[src/rtl/fp_add_sched_pkg.sv]
// Shared types and constants for the FP32 add scheduler.
package fp_add_sched_pkg;

   localparam int FP32_W = 32;

   localparam logic ID_REQ_1 = 1'b0;
   localparam logic ID_REQ_2 = 1'b1;

   typedef enum logic [1:0] {
      IDLE = 2'd0,
      RUN  = 2'd1,
      RESP = 2'd2
   } state_t;

endpackage

[src/rtl/fp_add_sched_arb.sv]
// rr_arb_2: combinational two-way round-robin winner select.
module rr_arb_2
   import fp_add_sched_pkg::*;
(
   input  logic       valid_1,
   input  logic       valid_2,
   input  logic       prio,
   output logic [1:0] grant,
   output logic       win_id
);

   always_comb begin
      grant  = 2'b00;
      win_id = ID_REQ_1;
      if (valid_1 && valid_2) begin
         if (prio) begin
            grant  = 2'b10;
            win_id = ID_REQ_2;
         end else begin
            grant  = 2'b01;
         end
      end else if (valid_1) begin
         grant  = 2'b01;
      end else if (valid_2) begin
         grant  = 2'b10;
         win_id = ID_REQ_2;
      end
   end

endmodule

[src/rtl/fp_add_sched.sv]
// Shares one multi-cycle FP32 add datapath between two requesters.
// Optional special-case bypass enabled by defining FP_ADD_SCHED_BYPASS_EN.
//
// state | meaning
// IDLE  | arbitrating, ready offered to the winner
// RUN   | operands held on datapath, latency counter running
// RESP  | result held on response channel until consumed
module fp_add_sched
   import fp_add_sched_pkg::*;
#(
   parameter int DP_LAT = 3,
   parameter int CNT_W  = 4
) (
   input  logic              clk,
   input  logic              rst_n,
   input  logic              req_1_valid,
   output logic              req_1_ready,
   input  logic [FP32_W-1:0] req_1_op_1,
   input  logic [FP32_W-1:0] req_1_op_2,
   input  logic              req_2_valid,
   output logic              req_2_ready,
   input  logic [FP32_W-1:0] req_2_op_1,
   input  logic [FP32_W-1:0] req_2_op_2,
   output logic [FP32_W-1:0] dp_op_1,
   output logic [FP32_W-1:0] dp_op_2,
   output logic              dp_start,
   input  logic              dp_legal,
   input  logic [FP32_W-1:0] dp_res,
   output logic              rsp_valid,
   input  logic              rsp_ready,
   output logic              rsp_id,
   output logic [FP32_W-1:0] rsp_res,
   output logic              busy
);

   localparam logic [CNT_W-1:0] CNT_LOAD = CNT_W'(DP_LAT - 1);

   state_t            state, state_nxt;
   logic [CNT_W-1:0]  cnt, cnt_nxt;
   logic [FP32_W-1:0] op_1_q, op_1_nxt;
   logic [FP32_W-1:0] op_2_q, op_2_nxt;
   logic [FP32_W-1:0] res_q, res_nxt;
   logic              id_q, id_nxt;
   logic              prio, prio_nxt;
   logic [1:0]        grant;
   logic              win_id;
   logic              first_run;
   logic              bypass;

   rr_arb_2 u_arb (
      .valid_1 (req_1_valid),
      .valid_2 (req_2_valid),
      .prio    (prio),
      .grant   (grant),
      .win_id  (win_id)
   );

`ifdef FP_ADD_SCHED_BYPASS_EN
   assign bypass = first_run && !dp_legal;
`else
   logic unused_dp_legal;
   assign unused_dp_legal = dp_legal;
   assign bypass          = 1'b0;
`endif

   // cnt only ever counts down from CNT_LOAD, so the load value marks RUN's first cycle
   assign first_run = (state == RUN) && (cnt == CNT_LOAD);

   always_ff @(posedge clk) begin
      if (!rst_n) begin
         state  <= IDLE;
         cnt    <= '0;
         op_1_q <= '0;
         op_2_q <= '0;
         res_q  <= '0;
         id_q   <= ID_REQ_1;
         prio   <= 1'b0;
      end else begin
         state  <= state_nxt;
         cnt    <= cnt_nxt;
         op_1_q <= op_1_nxt;
         op_2_q <= op_2_nxt;
         res_q  <= res_nxt;
         id_q   <= id_nxt;
         prio   <= prio_nxt;
      end
   end

   always_comb begin
      state_nxt   = state;
      cnt_nxt     = cnt;
      op_1_nxt    = op_1_q;
      op_2_nxt    = op_2_q;
      res_nxt     = res_q;
      id_nxt      = id_q;
      prio_nxt    = prio;
      req_1_ready = 1'b0;
      req_2_ready = 1'b0;
      dp_start    = 1'b0;
      rsp_valid   = 1'b0;
      case (state)
         IDLE: begin
            req_1_ready = grant[0];
            req_2_ready = grant[1];
            if (|grant) begin
               op_1_nxt  = (win_id == ID_REQ_2) ? req_2_op_1 : req_1_op_1;
               op_2_nxt  = (win_id == ID_REQ_2) ? req_2_op_2 : req_1_op_2;
               id_nxt    = win_id;
               cnt_nxt   = CNT_LOAD;
               state_nxt = RUN;
            end
         end
         RUN: begin
            dp_start = first_run;
            if (cnt == '0 || bypass) begin
               res_nxt   = dp_res;
               state_nxt = RESP;
            end else begin
               cnt_nxt = cnt - 1'b1;
            end
         end
         RESP: begin
            rsp_valid = 1'b1;
            if (rsp_ready) begin
               prio_nxt  = ~id_q;
               state_nxt = IDLE;
            end
         end
         default: state_nxt = IDLE;
      endcase
   end

   assign dp_op_1 = op_1_q;
   assign dp_op_2 = op_2_q;
   assign rsp_res = res_q;
   assign rsp_id  = id_q;
   assign busy    = (state != IDLE);

endmodule

[config.mk]
export PLATFORM = ihp-sg13g2
export DESIGN_NAME = fp_add_sched
export DESIGN_NICKNAME = d
export VERILOG_FILES = /design/src/rtl/fp_add_sched_pkg.sv /design/src/rtl/fp_add_sched_arb.sv /design/src/rtl/fp_add_sched.sv
export SDC_FILE = /design/constraint.sdc
export NUM_CORES = 1
export LEC_CHECK = 0
export ABC_AREA = 1
export BUFFER_PORTS_ARGS = -buffer_cell sg13g2_buf_2
export CAP_MARGIN = 20
export CORE_ASPECT_RATIO = 1.75
export CORE_UTILIZATION = 40
export CTS_BUF_LIST = sg13g2_buf_16
export CTS_CLUSTER_DIAMETER = 80
export CTS_CLUSTER_SIZE = 4
export DETAILED_ROUTE_END_ITERATION = 8
export HOLD_SLACK_MARGIN = 0.06
export PLACE_DENSITY_LB_ADDON = 0.25
export SLEW_MARGIN = 0
export SYNTH_ARGS = -nofsm -noshare
export SYNTH_HDL_FRONTEND = slang
export SYNTH_SLANG_ARGS = --single-unit
[constraint.sdc]
create_clock -name clk -period 1.5 [get_ports clk]
set_clock_uncertainty 0.1 [all_clocks]
set_input_delay 0.3 -clock clk [delete_from_list [all_inputs] [get_ports clk]]
set_output_delay 0.3 -clock clk [all_outputs]
set_load 0.05 [all_outputs]
Yosys cells after proc, flatten, opt, wreduce, memory -nomap -nowiden
Cells that the tools add are included.

Multiplexer cells: 21. Reduce and logical (&&, ||, !) cells: 12. Shifts and indexed selects: 0. Add/subtract/negate cells: 1. Divide/modulo/power cells: 0. Equality and inequality tests: 7. Multipliers: 0. Order comparisons: 0. Bitwise logic cells: 1.

Operators with widths (number): $mux 32 (2); $mux 2 (7); $mux 1 (8); $mux 4 (2); $pmux 4 s2 (1); $ne 2x2->1 const B (3); $pmux 2 s3 (1); $reduce_and 2->1 (3); $reduce_and 3->1 (2); $eq 4x2->1 const B (1); $logic_not 4->1 (1); $reduce_bool 2->1 (2); $sub 4x1->4 const B (1); $eq 2x1->1 const B (1); $eq 2x2->1 const B (1); $logic_and 1x1->1 (2); $logic_not 2->1 (1); $ne 2x1->1 const B (1); $reduce_or 2->1 (1); $not 1->1 (1).

Bits in writable memories: 0. Latch bits: 0. Memory bits (read-only): 0. Bits in registers: 104. Word-level logic and storage cells: 49. Input bits: 166. Memories kept: 0. Output and inout port bits: 102.

Longest topological paths before layout
Gate-level depths: netlist (run 1).

Depth in word-level cells: 6. Gate-level depth with buffers: 9. Gate-level depth less buffers: 8.

By module
From an unflattened synthesis (run 1), not the netlist that was laid out.

Cell total of the unflattened synthesis: 558. Area, all modules: 9324.2 um^2.

By module, submodules not included: fp_add_sched (cells an instance 552, area each 9262.5 um^2, instances 1, sequential area each 5094.8 um^2); rr_arb_2 (cells an instance 6, area each 61.7 um^2, instances 1, sequential area each 0.0 um^2).

Worst setup path before layout (run 1)
Ideal clock, no wire load.

Path type: reg-to-output. From: register state[1]. To: output port dp_start. Buffers on the path: 0. Arrival: 0.783 ns. Slack: 0.317 ns. Cell stages (with the launch flop): 6. Data required time: 1.100 ns. Cell sequence: dfrbpq_1 -> inv_1 -> nand2_1 -> inv_1 -> nand2_1 -> nor2_1.

Word-level cells in the longest chain between the ends: 3.

Ends and longest elaborated chain: start: declaration (RTL line fp_add_sched.sv:38) `state_t state, state_nxt;`; start signal: assignment (RTL line fp_add_sched.sv:79) `state <= state_nxt;`; $eq 2x1->1 (*) (RTL line fp_add_sched.sv:67, fp_add_sched.sv:101); $logic_and 1x1->1 (RTL line fp_add_sched.sv:67) `assign first_run = (state == RUN) && (cnt == CNT_LOAD);`; $mux 1 (*) (RTL line fp_add_sched.sv:101) `case (state)`; end: declaration (RTL line fp_add_sched.sv:26) `output logic dp_start,`.

Mark *: on every way between the ends. The rest lies on a longest branch, timed or not.

Worst setup path after layout (run 1)
From: register state[1]. To: output port req_2_ready.

Word-level cells in the longest chain between the ends: 2.

Ends and longest elaborated chain: $logic_not 2->1 (RTL line fp_add_sched.sv:101); $mux 1 (RTL line fp_add_sched.sv:101); end: declaration (RTL line fp_add_sched.sv:21) `output logic req_2_ready,`.

No other way between the ends.

==> results of run 1 <==
## report_power, final
| part | total, W | internal [W] | switching (W) |
|---|---|---|---|
| Combinational | 0.00214 | 0.000675 | 0.00146 |
| Clock | 0.00247 | 0.00165 | 0.000818 |
| Sequential | 0.00450 | 0.00434 | 0.000151 |
## layer usage
layer | vias to the layer above | routed length (µm) | track usage [%]
Metal4 | 0 | 173 | 0
Metal1 | 2985 | - | -
Metal3 | 48 | 11600 | 14.7
Metal5 | - | 0 | 0
Metal2 | 2243 | 12100 | 21.0
## critical path: stages (launching register included)
cell	delay [ns]
dfrbpq_1	0.19
nor2_2	0.10
nand3_1	0.14
buf_1	0.13
inv_1	0.04
buf_2	0.14
## area by class of cell
cell class / count / area, µm²
Tie cell: 104 / 755
Fill cell: 1436 / 10200
Inverter: 108 / 597
Sequential cell: 104 / 5090
Timing Repair Buffer: 348 / 3090
Clock buffer: 17 / 771
Multi-Input combinational cell: 429 / 3530
Clock inverter: 8 / 43.5
## stage by stage
stage | instance area, µm² | hold WS [ns] | util (%)
6_report | 13900 | 0.150 | 57.6
5_1_grt | 13900 | 0.113 | 57.6
4_1_cts | 13900 | 0.113 | 57.5
3_5_place_dp | 13100 | 0.213 | 54.1
3_3_place_gp | 13100 | 0.205 | 54.1
2_1_floorplan | 10600 | 0.189 | -
## synth_stat cells (all sizes together)
| library cell | n | area share [%] |
|---|---|---|
| o21ai | 161 | 15 |
| nor2 | 137 | 10 |
| inv | 108 | 6.1 |
| dfrbpq | 104 | 52 |
| nand2 | 81 | 6.1 |
| buf | 47 | 6.0 |
| a21oi | 37 | 3.4 |
| nand3 | 4 | 0.37 |
| nor2b | 3 | 0.28 |
| nand2b | 2 | 0.19 |
| nor3 | 2 | 0.19 |
| and3 | 1 | 0.13 |
| nand4 | 1 | 0.11 |
| tiehi | 1 | 0.074 |
## flip-flops by register name (all words and copies together) (netlist names)
name / flops
cnt: 4
dp_op_1: 32
dp_op_2: 32
prio: 1
rsp_id: 1
rsp_res: 32
state: 2
## cell families (layout without fill, tap and decap cells)
logic type	count (synthesis)	after routing	synth area share (%)
simple gates	231	231	17.6
compound gates	198	198	18.3
buf+inv	155	481	12.0
flops	104	104	52.0
other cells	1	104	0.0740
## worst max path at each step
stage / from / end / slack (ns) / cells after the start
finish: state[1] / req_2_ready / 0.13 / 5
detailed placement: req_1_valid / dp_op_2[18] / 0.11 / 8
global route: state[1] / dp_start / 0.03 / 6
global placement: req_1_valid / dp_op_1[24] / 0.12 / 8
CTS: state[1] / dp_start / 0.04 / 6
floorplan: state[1] / dp_start / 0.32 / 5
==> run summary, run 1 <==
Placement Rows -> 54
Relative slew margins -> 91.8%
Tmin final -> 1.37 ns
die width -> 153 µm
Avg WL per Cell -> 21.4 µm
final net count -> 1278
# port buffers -> 266
gp weighted congestion -> 0.602
total of max-cap violations -> 0
CP endpoint kind -> primary output
Setup Buffers After CTS -> 0
starting DRC count in detailed routing -> 246
maximum fanout along the worst path -> 4
hold depth -> 3
All-Layer GR Usage -> 8.76%
Die H -> 242 µm
io pins -> 268
HP Class -> input port to flip-flop
Hold Buf Count CTS -> 0
Antenna Diode Count -> 0
R2R cell count -> 7
Max H-tree Level -> 4
share of layout cells above drive strength 1 -> 27.6%
Syn Area/Cell -> 14.2 µm²
grt ovf -> 0
clock latency on the worst-skew pair -> 0.22 ns
WP data arrival -> 0.97 ns
commonest non-fill, non-tap cell in the layout -> buf_2
setup slack after layout -> 0.131 ns
post-cts sizing count -> 0
R2R Setup Slk -> 0.21 ns
CTS tree -> done
f_max -> 730 MHz
cell count after placement -> 1093
Pins Over Slew Limit -> 0
Post-Route WL -> 23900 µm
DRC Markers -> 0
setup_tns -> 0 ns
total CTS buffers -> 17
DR vias -> 5276
Critical Path Start Type -> flip-flop
hold path startpoint -> dp_res[27]
share of the yosys chip area belonging to registers -> 52.0%
mapped cell area -> 9810 µm²
Peak supply drop -> 0.0129 V
Yosys reg bits -> 104
CTS Buffer Depth -> 2
DR vias/cell -> 4.72
DP Worst Slack -> 0.112 ns
Final period util -> 91.3%
1st-pass router iterations -> 4
initial core utilization -> 40.7%
clock sink total -> 104
RSZ-0062 raised after global routing -> no
initial antenna violation count -> 0
worst min-delay path endpoint -> rsp_res[27]
vias in the first global route -> 5312
root buf cell -> buf_16
reg2reg end -> rsp_res[19]
Worst Tran Pin Value -> 0.206 ns
area delta synth->final -> 41.5%
core area -> 24100 µm²
Clock transition at path regs -> 0.03 ns
max-fanout violation count -> 1
outcome -> finished, violations left
Crit path required time -> 1.10 ns
largest net degree at the start of global routing -> 17
failing checks -> max-fanout violations
Hold Vio Cnt, Final -> 0
# setup viols final -> 0
Setup CP Type -> flip-flop to primary output
number of distinct library cells after synthesis -> 21
cell area power density -> 656 nW/µm²
# Taps -> 0
post-route antenna net violation count -> 0
Die Footprint -> 37100 µm²
first-pass GRT wire length -> 36000 µm
leakage -> 704 nW
fin cells -> 1118
most frequent cells in the layout -> buf_2 (276), o21ai_1 (161), nor2_1 (134)
Post-Synthesis Cells -> 689
DP Wirelength -> 20400 µm
R2R Path Start -> cnt[1]
Power Total -> 0.00910 W
Ys Warns -> 1
(Power assumes the default switching activity.)
==> run 2: changes to the inputs <==
--- a/config.mk
+++ b/config.mk
@@ -16,6 +16,7 @@
 export DETAILED_ROUTE_END_ITERATION = 8
 export HOLD_SLACK_MARGIN = 0.06
 export PLACE_DENSITY_LB_ADDON = 0.25
+export SETUP_SLACK_MARGIN = 0.5
 export SLEW_MARGIN = 0
 export SYNTH_ARGS = -nofsm -noshare
 export SYNTH_HDL_FRONTEND = slang
==> run summary, run 2 (same netlist as run 1, synthesis figures left out) <==
Metal3 wire len -> 11800 µm (+1.6%)
initial antenna violation count -> 0 (unchanged)
area delta synth->final -> 69.2%
io pins -> 268 (unchanged)
fin util -> 68.8% (+11 points)
design area -> 16600 µm² (+20%)
Clock Power Share -> 24.3% (-2.8 points)
Relative slew margins -> 92.5% (+0.75 points)
DP Wirelength -> 19800 µm (-3.1%)
cell area power density -> 616 nW/µm² (-6.1%)
R2R Path Start -> state[1]
Tmin final -> 1.31 ns (-0.0597 ns)
f_max -> 764 MHz (+4.6%)
final net count -> 1344 (+5.2%)
# setup viols final -> 0 (unchanged)
DR vias -> 5769 (+9.3%)
core area -> 24100 µm² (unchanged)
Internal Pwr Total -> 0.00751 W (+13%)
top sig layer -> Metal5
CP endpoint kind -> flip-flop
WL Metal2 -> 14900 µm (+23%)
Clock transition at path regs -> 0.03 ns (about the same)
setup_tns -> 0 ns (unchanged)
post-route antenna net violation count -> 0 (unchanged)
DR vias/cell -> 4.87 (+3.2%)
HP Class -> input port to flip-flop
maximum fanout along the worst path -> 6 (+2)
CTS Buffer Depth -> 2 (unchanged)
Comb pwr share -> 31.5% (+8.0 points)
Antenna Diode Count -> 0 (unchanged)
1st-pass router iterations -> 4 (unchanged)
hold depth -> 3 (unchanged)
vias in the first global route -> 5751 (+8.3%)
Post-Route WL -> 27200 µm (+14%)
Max H-tree Level -> 4 (unchanged)
clock latency on the worst-skew pair -> 0.22 ns (about the same)
Die H -> 242 µm (unchanged)
# port buffers -> 266 (unchanged)
outcome -> finished, violations left
initial core utilization -> 40.7% (unchanged)
Critical Path Start Type -> flip-flop
most frequent cells in the layout -> buf_2 (248), o21ai_1 (161), inv_1 (108)
Placement Rows -> 54 (unchanged)
grt ovf -> 0 (unchanged)
die width -> 153 µm (unchanged)
Crit path required time -> 1.47 ns (+0.37 ns)
gp weighted congestion -> 0.592 (-1.7%)
worst min-delay path endpoint -> rsp_res[2]
leakage -> 629 nW (-11%)
# Taps -> 0 (unchanged)
Seq pwr share -> 44.2% (-5.2 points)
Avg WL per Cell -> 23.0 µm (+7.2%)
R2R Setup Slk -> 0.19 ns (-0.02 ns)
All-Layer GR Usage -> 9.35% (+0.59 points)
Hold Buf Count CTS -> 0 (unchanged)
CTS tree -> done
largest net degree at the start of global routing -> 17 (unchanged)
share of layout cells above drive strength 1 -> 37.7% (+10 points)
Switching Share -> 26.5% (-0.26 points)
reg2reg end -> rsp_res[12]
R2R cell count -> 9 (+2)
hold path startpoint -> dp_res[2]
RSZ-0062 raised after global routing -> yes
Power Total -> 0.0102 W (+12%)
Hold Vio Cnt, Final -> 0 (unchanged)
Peak supply drop -> 0.0186 V (+44%)
clock sink total -> 104 (unchanged)
total CTS buffers -> 17 (unchanged)
failing checks -> max-fanout violations
max-fanout violation count -> 1 (unchanged)
Final period util -> 87.3% (-4.0 points)
Pins Over Slew Limit -> 0 (unchanged)
placed cell area -> 13100 µm² (+0.65%)
fillcell total -> 1161 (-19%)
Die Footprint -> 37100 µm² (unchanged)
Worst Tran Pin Value -> 0.187 ns (-0.0189 ns)
P_sw -> 0.00270 W (+11%)
WP data arrival -> 1.28 ns (+0.31 ns)
starting DRC count in detailed routing -> 373 (+52%)
WL Metal4 -> 452 µm (+160%)
commonest non-fill, non-tap cell in the layout -> buf_2
Setup CP Type -> flip-flop to flip-flop
root buf cell -> buf_16
total of max-cap violations -> 0 (unchanged)
first-pass GRT wire length -> 39200 µm (+8.9%)
DRC Markers -> 0 (unchanged)
run 2: per-layer routing:
layer / vias up / track usage, %
Metal1: 3130 / -
Metal2: 2542 / 23.8
Metal3: 95 / 14.7
Metal4: 2 / 0
Metal5: - / 0
run 2: worst max path at each step:
stage | start | endpoint | slack, ns | cells after the start
5_1_grt | state[0] | dp_op_1[6] | 0.10 | 9
3_3_place_gp | req_2_valid | dp_op_2[31] | 0.19 | 8
6_report | state[1] | rsp_res[12] | 0.19 | 9
4_1_cts | state[0] | busy | 0.27 | 6
2_1_floorplan | req_1_valid | dp_op_1[0] | 0.41 | 8
3_5_place_dp | req_1_valid | dp_op_2[25] | 0.17 | 10
run 2: worst max-delay path: stages (launching register included):
cell and delay (ns):
dfrbpq_2 0.19, inv_2 0.04, nand2_2 0.07, buf_2 0.10, nor2_2 0.14, buf_8 0.15
buf_8 0.08, buf_8 0.06, o21ai_1 0.10, a21oi_1 0.14
run 2: area by class of cell:
| cell class | instances | area, µm² | share of cell area [%] |
|---|---|---|---|
| clock inverter | 8 | 43.5 | 0.262 |
| tie | 104 | 755 | 4.55 |
| timing repair buffer | 414 | 5590 | 33.7 |
| inverter | 108 | 617 | 3.72 |
| sequential | 104 | 5100 | 30.8 |
| multi-input combinational | 429 | 3710 | 22.4 |
| clock buffer | 17 | 771 | 4.65 |
run 2: timing repair:
item,4_1_cts,5_1_grt
setup endpoints to repair,105,137
gates cloned,0,0
pin swaps,71,32
gates resized for setup,202,84
setup buffers,50,14
run 2: stage by stage:
step | setup WS (ns) | instances | hold slack, ns
floorplan | 0.412 | 792 | 0.198
global placement | 0.186 | 1095 | 0.203
detailed placement | 0.167 | 1095 | 0.204
CTS | 0.268 | 1170 | 0.124
global route | 0.101 | 1184 | 0.123
finish | 0.190 | 1184 | 0.147
run 2: power groups by stage:
| stage | Combinational, W | Sequential (W) | Clock [W] |
|---|---|---|---|
| 5_1_grt | 0.00341 | 0.00455 | 0.00262 |
| 3_5_place_dp | 0.00216 | 0.00452 | 0 |
| 2_1_floorplan | 0.000828 | 0.00517 | 0 |
| 6_report | 0.00321 | 0.00452 | 0.00248 |
| 3_3_place_gp | 0.00215 | 0.00451 | 0 |
| 4_1_cts | 0.00293 | 0.00450 | 0.00252 |
==> run 3: changes to the inputs <==
--- a/config.mk
+++ b/config.mk
@@ -16,6 +16,7 @@
 export DETAILED_ROUTE_END_ITERATION = 8
 export HOLD_SLACK_MARGIN = 0.06
 export PLACE_DENSITY_LB_ADDON = 0.25
+export REMOVE_ABC_BUFFERS = 1
 export SETUP_SLACK_MARGIN = 0.5
 export SLEW_MARGIN = 0
 export SYNTH_ARGS = -nofsm -noshare
==> run summary, run 3 (same netlist as run 1, synthesis figures left out) <==
outcome -> finished, violations left
failing checks -> max-fanout violations
Worst setup startpoint -> state[0]
first-pass GRT wire length -> 37300 µm (-4.7%)
Critical Path Start Type -> flip-flop
clock sink total -> 104 (unchanged)
starting DRC count in detailed routing -> 226 (-39%)
DP Wirelength -> 19400 µm (-2.0%)
WL Metal2 -> 13800 µm (-7.5%)
clock latency on the worst-skew pair -> 0.22 ns (about the same)
DR vias/cell -> 4.65 (-4.6%)
most frequent cells in the layout -> buf_2 (243), o21ai_1 (161), inv_1 (110)
area delta synth->final -> 62.7%
WL Metal4 -> 501 µm (+11%)
Hold Vio Cnt, Final -> 0 (unchanged)
# Taps -> 0 (unchanged)
Pins Over Slew Limit -> 0 (unchanged)
Post-Route WL -> 24900 µm (-8.3%)
Die Footprint -> 37100 µm² (unchanged)
die width -> 153 µm (unchanged)
1st-pass router iterations -> 4 (unchanged)
commonest non-fill, non-tap cell in the layout -> buf_2
Max H-tree Level -> 4 (unchanged)
placed cell area -> 13100 µm² (about the same)
hold_ws -> 0.148 ns (+0.00135 ns)
Final period util -> 87.9% (+0.61 points)
Metal3 wire len -> 10600 µm (-9.9%)
largest net degree at the start of global routing -> 17 (unchanged)
vias in the first global route -> 5610 (-2.5%)
CP endpoint kind -> primary output
R2R Setup Slk -> 0.18 ns (about the same)
Power Total -> 0.0101 W (-1.4%)
Crit path required time -> 1.10 ns (-0.37 ns)
Peak supply drop -> 0.0189 V (+1.6%)
Placement Rows -> 54 (unchanged)
post-route antenna net violation count -> 0 (unchanged)
total of max-cap violations -> 0 (unchanged)
Worst Tran Pin Value -> 0.175 ns (-0.0116 ns)
DRC Markers -> 0 (unchanged)
io pins -> 268 (unchanged)
Hold Buf Count CTS -> 0 (unchanged)
total CTS buffers -> 17 (unchanged)
root buf cell -> buf_16
reg2reg end -> dp_op_1[13]
share of layout cells above drive strength 1 -> 36.0% (-1.7 points)
All-Layer GR Usage -> 8.86% (-0.49 points)
Die H -> 242 µm (unchanged)
cell area power density -> 631 nW/µm² (+2.5%)
max-fanout violation count -> 1 (unchanged)
RSZ-0062 raised after global routing -> yes
# port buffers -> 266 (unchanged)
initial core utilization -> 40.7% (unchanged)
final net count -> 1319 (-1.9%)
CTS tree -> done
Setup CP Type -> flip-flop to primary output
gp weighted congestion -> 0.581 (-1.7%)
Avg WL per Cell -> 21.5 µm (-6.3%)
R2R cell count -> 11 (+2)
initial antenna violation count -> 0 (unchanged)
Antenna Diode Count -> 0 (unchanged)
maximum fanout along the worst path -> 3 (-3)
WP data arrival -> 0.92 ns (-0.36 ns)
DR vias -> 5389 (-6.6%)
Clock transition at path regs -> 0.03 ns (about the same)
Relative slew margins -> 93.0% (+0.46 points)
leakage -> 640 nW (+1.7%)
R2R Path Start -> state[0]
grt ovf -> 0 (unchanged)
design area -> 16000 µm² (-3.8%)
# setup viols final -> 0 (unchanged)
Tmin final -> 1.32 ns (+0.00912 ns)
setup_tns -> 0 ns (unchanged)
f_max -> 758 MHz (-0.69%)
hold path startpoint -> dp_res[24]
Worst Setup EP -> req_2_ready
cell count after placement -> 1092 (-0.27%)
core area -> 24100 µm² (unchanged)
fin cells -> 1159 (-2.1%)
CTS Buffer Depth -> 2 (unchanged)
HP Class -> input port to flip-flop
## run 3: how the worst min path moves through the flow
stage,end,slack (ns),depth (start not counted)
4_1_cts,rsp_res[24],0.12,3
3_3_place_gp,dp_op_2[30],0.22,2
2_1_floorplan,prio,0.19,2
6_report,rsp_res[24],0.15,3
5_1_grt,rsp_res[21],0.12,3
3_5_place_dp,prio,0.22,2
## run 3: report_power, final
part	switching [W]	internal, W
Clock	0.000826	0.00165
Combinational	0.00164	0.00144
Sequential	0.000160	0.00435
Total	0.00263	0.00744
## run 3: per-stage QoR
step                utilization, %  setup WS, ns
global route                  66.2        0.0786
global placement              54.4         0.108
CTS                           63.9         0.252
floorplan                        -        -0.290
detailed placement            54.5        0.0375
finish                        66.2         0.181
## run 3: worst max-delay path, stage by stage, from the launching register on
cell      delay, ns
dfrbpq_2       0.19
nor2_2         0.09
nand3_1        0.13
buf_1          0.10
buf_2          0.08
inv_2          0.04
buf_8          0.08
## run 3: per-layer routing
layer   track usage, %  share of wire [%]  vias to the layer above
Metal5               0                  0                        -
Metal4               0                2.0                        0
Metal3            13.8                 43                       67
Metal2            22.7                 55                     2240
Metal1               -                  -                     3082
## run 3: cell type report
cell class / count / area, µm²
tie: 104 / 755
fill: 1273 / 8150
clock inverter: 8 / 43.5
inverter: 108 / 613
timing repair buffer: 389 / 4990
multi-input combinational: 429 / 3680
clock buffer: 17 / 771
sequential: 104 / 5100
## run 3: timing repair
action,CTS,global route
resized for setup,149,73
setup buffers,32,10
setup endpoints to repair,106,146
pin swaps,45,51
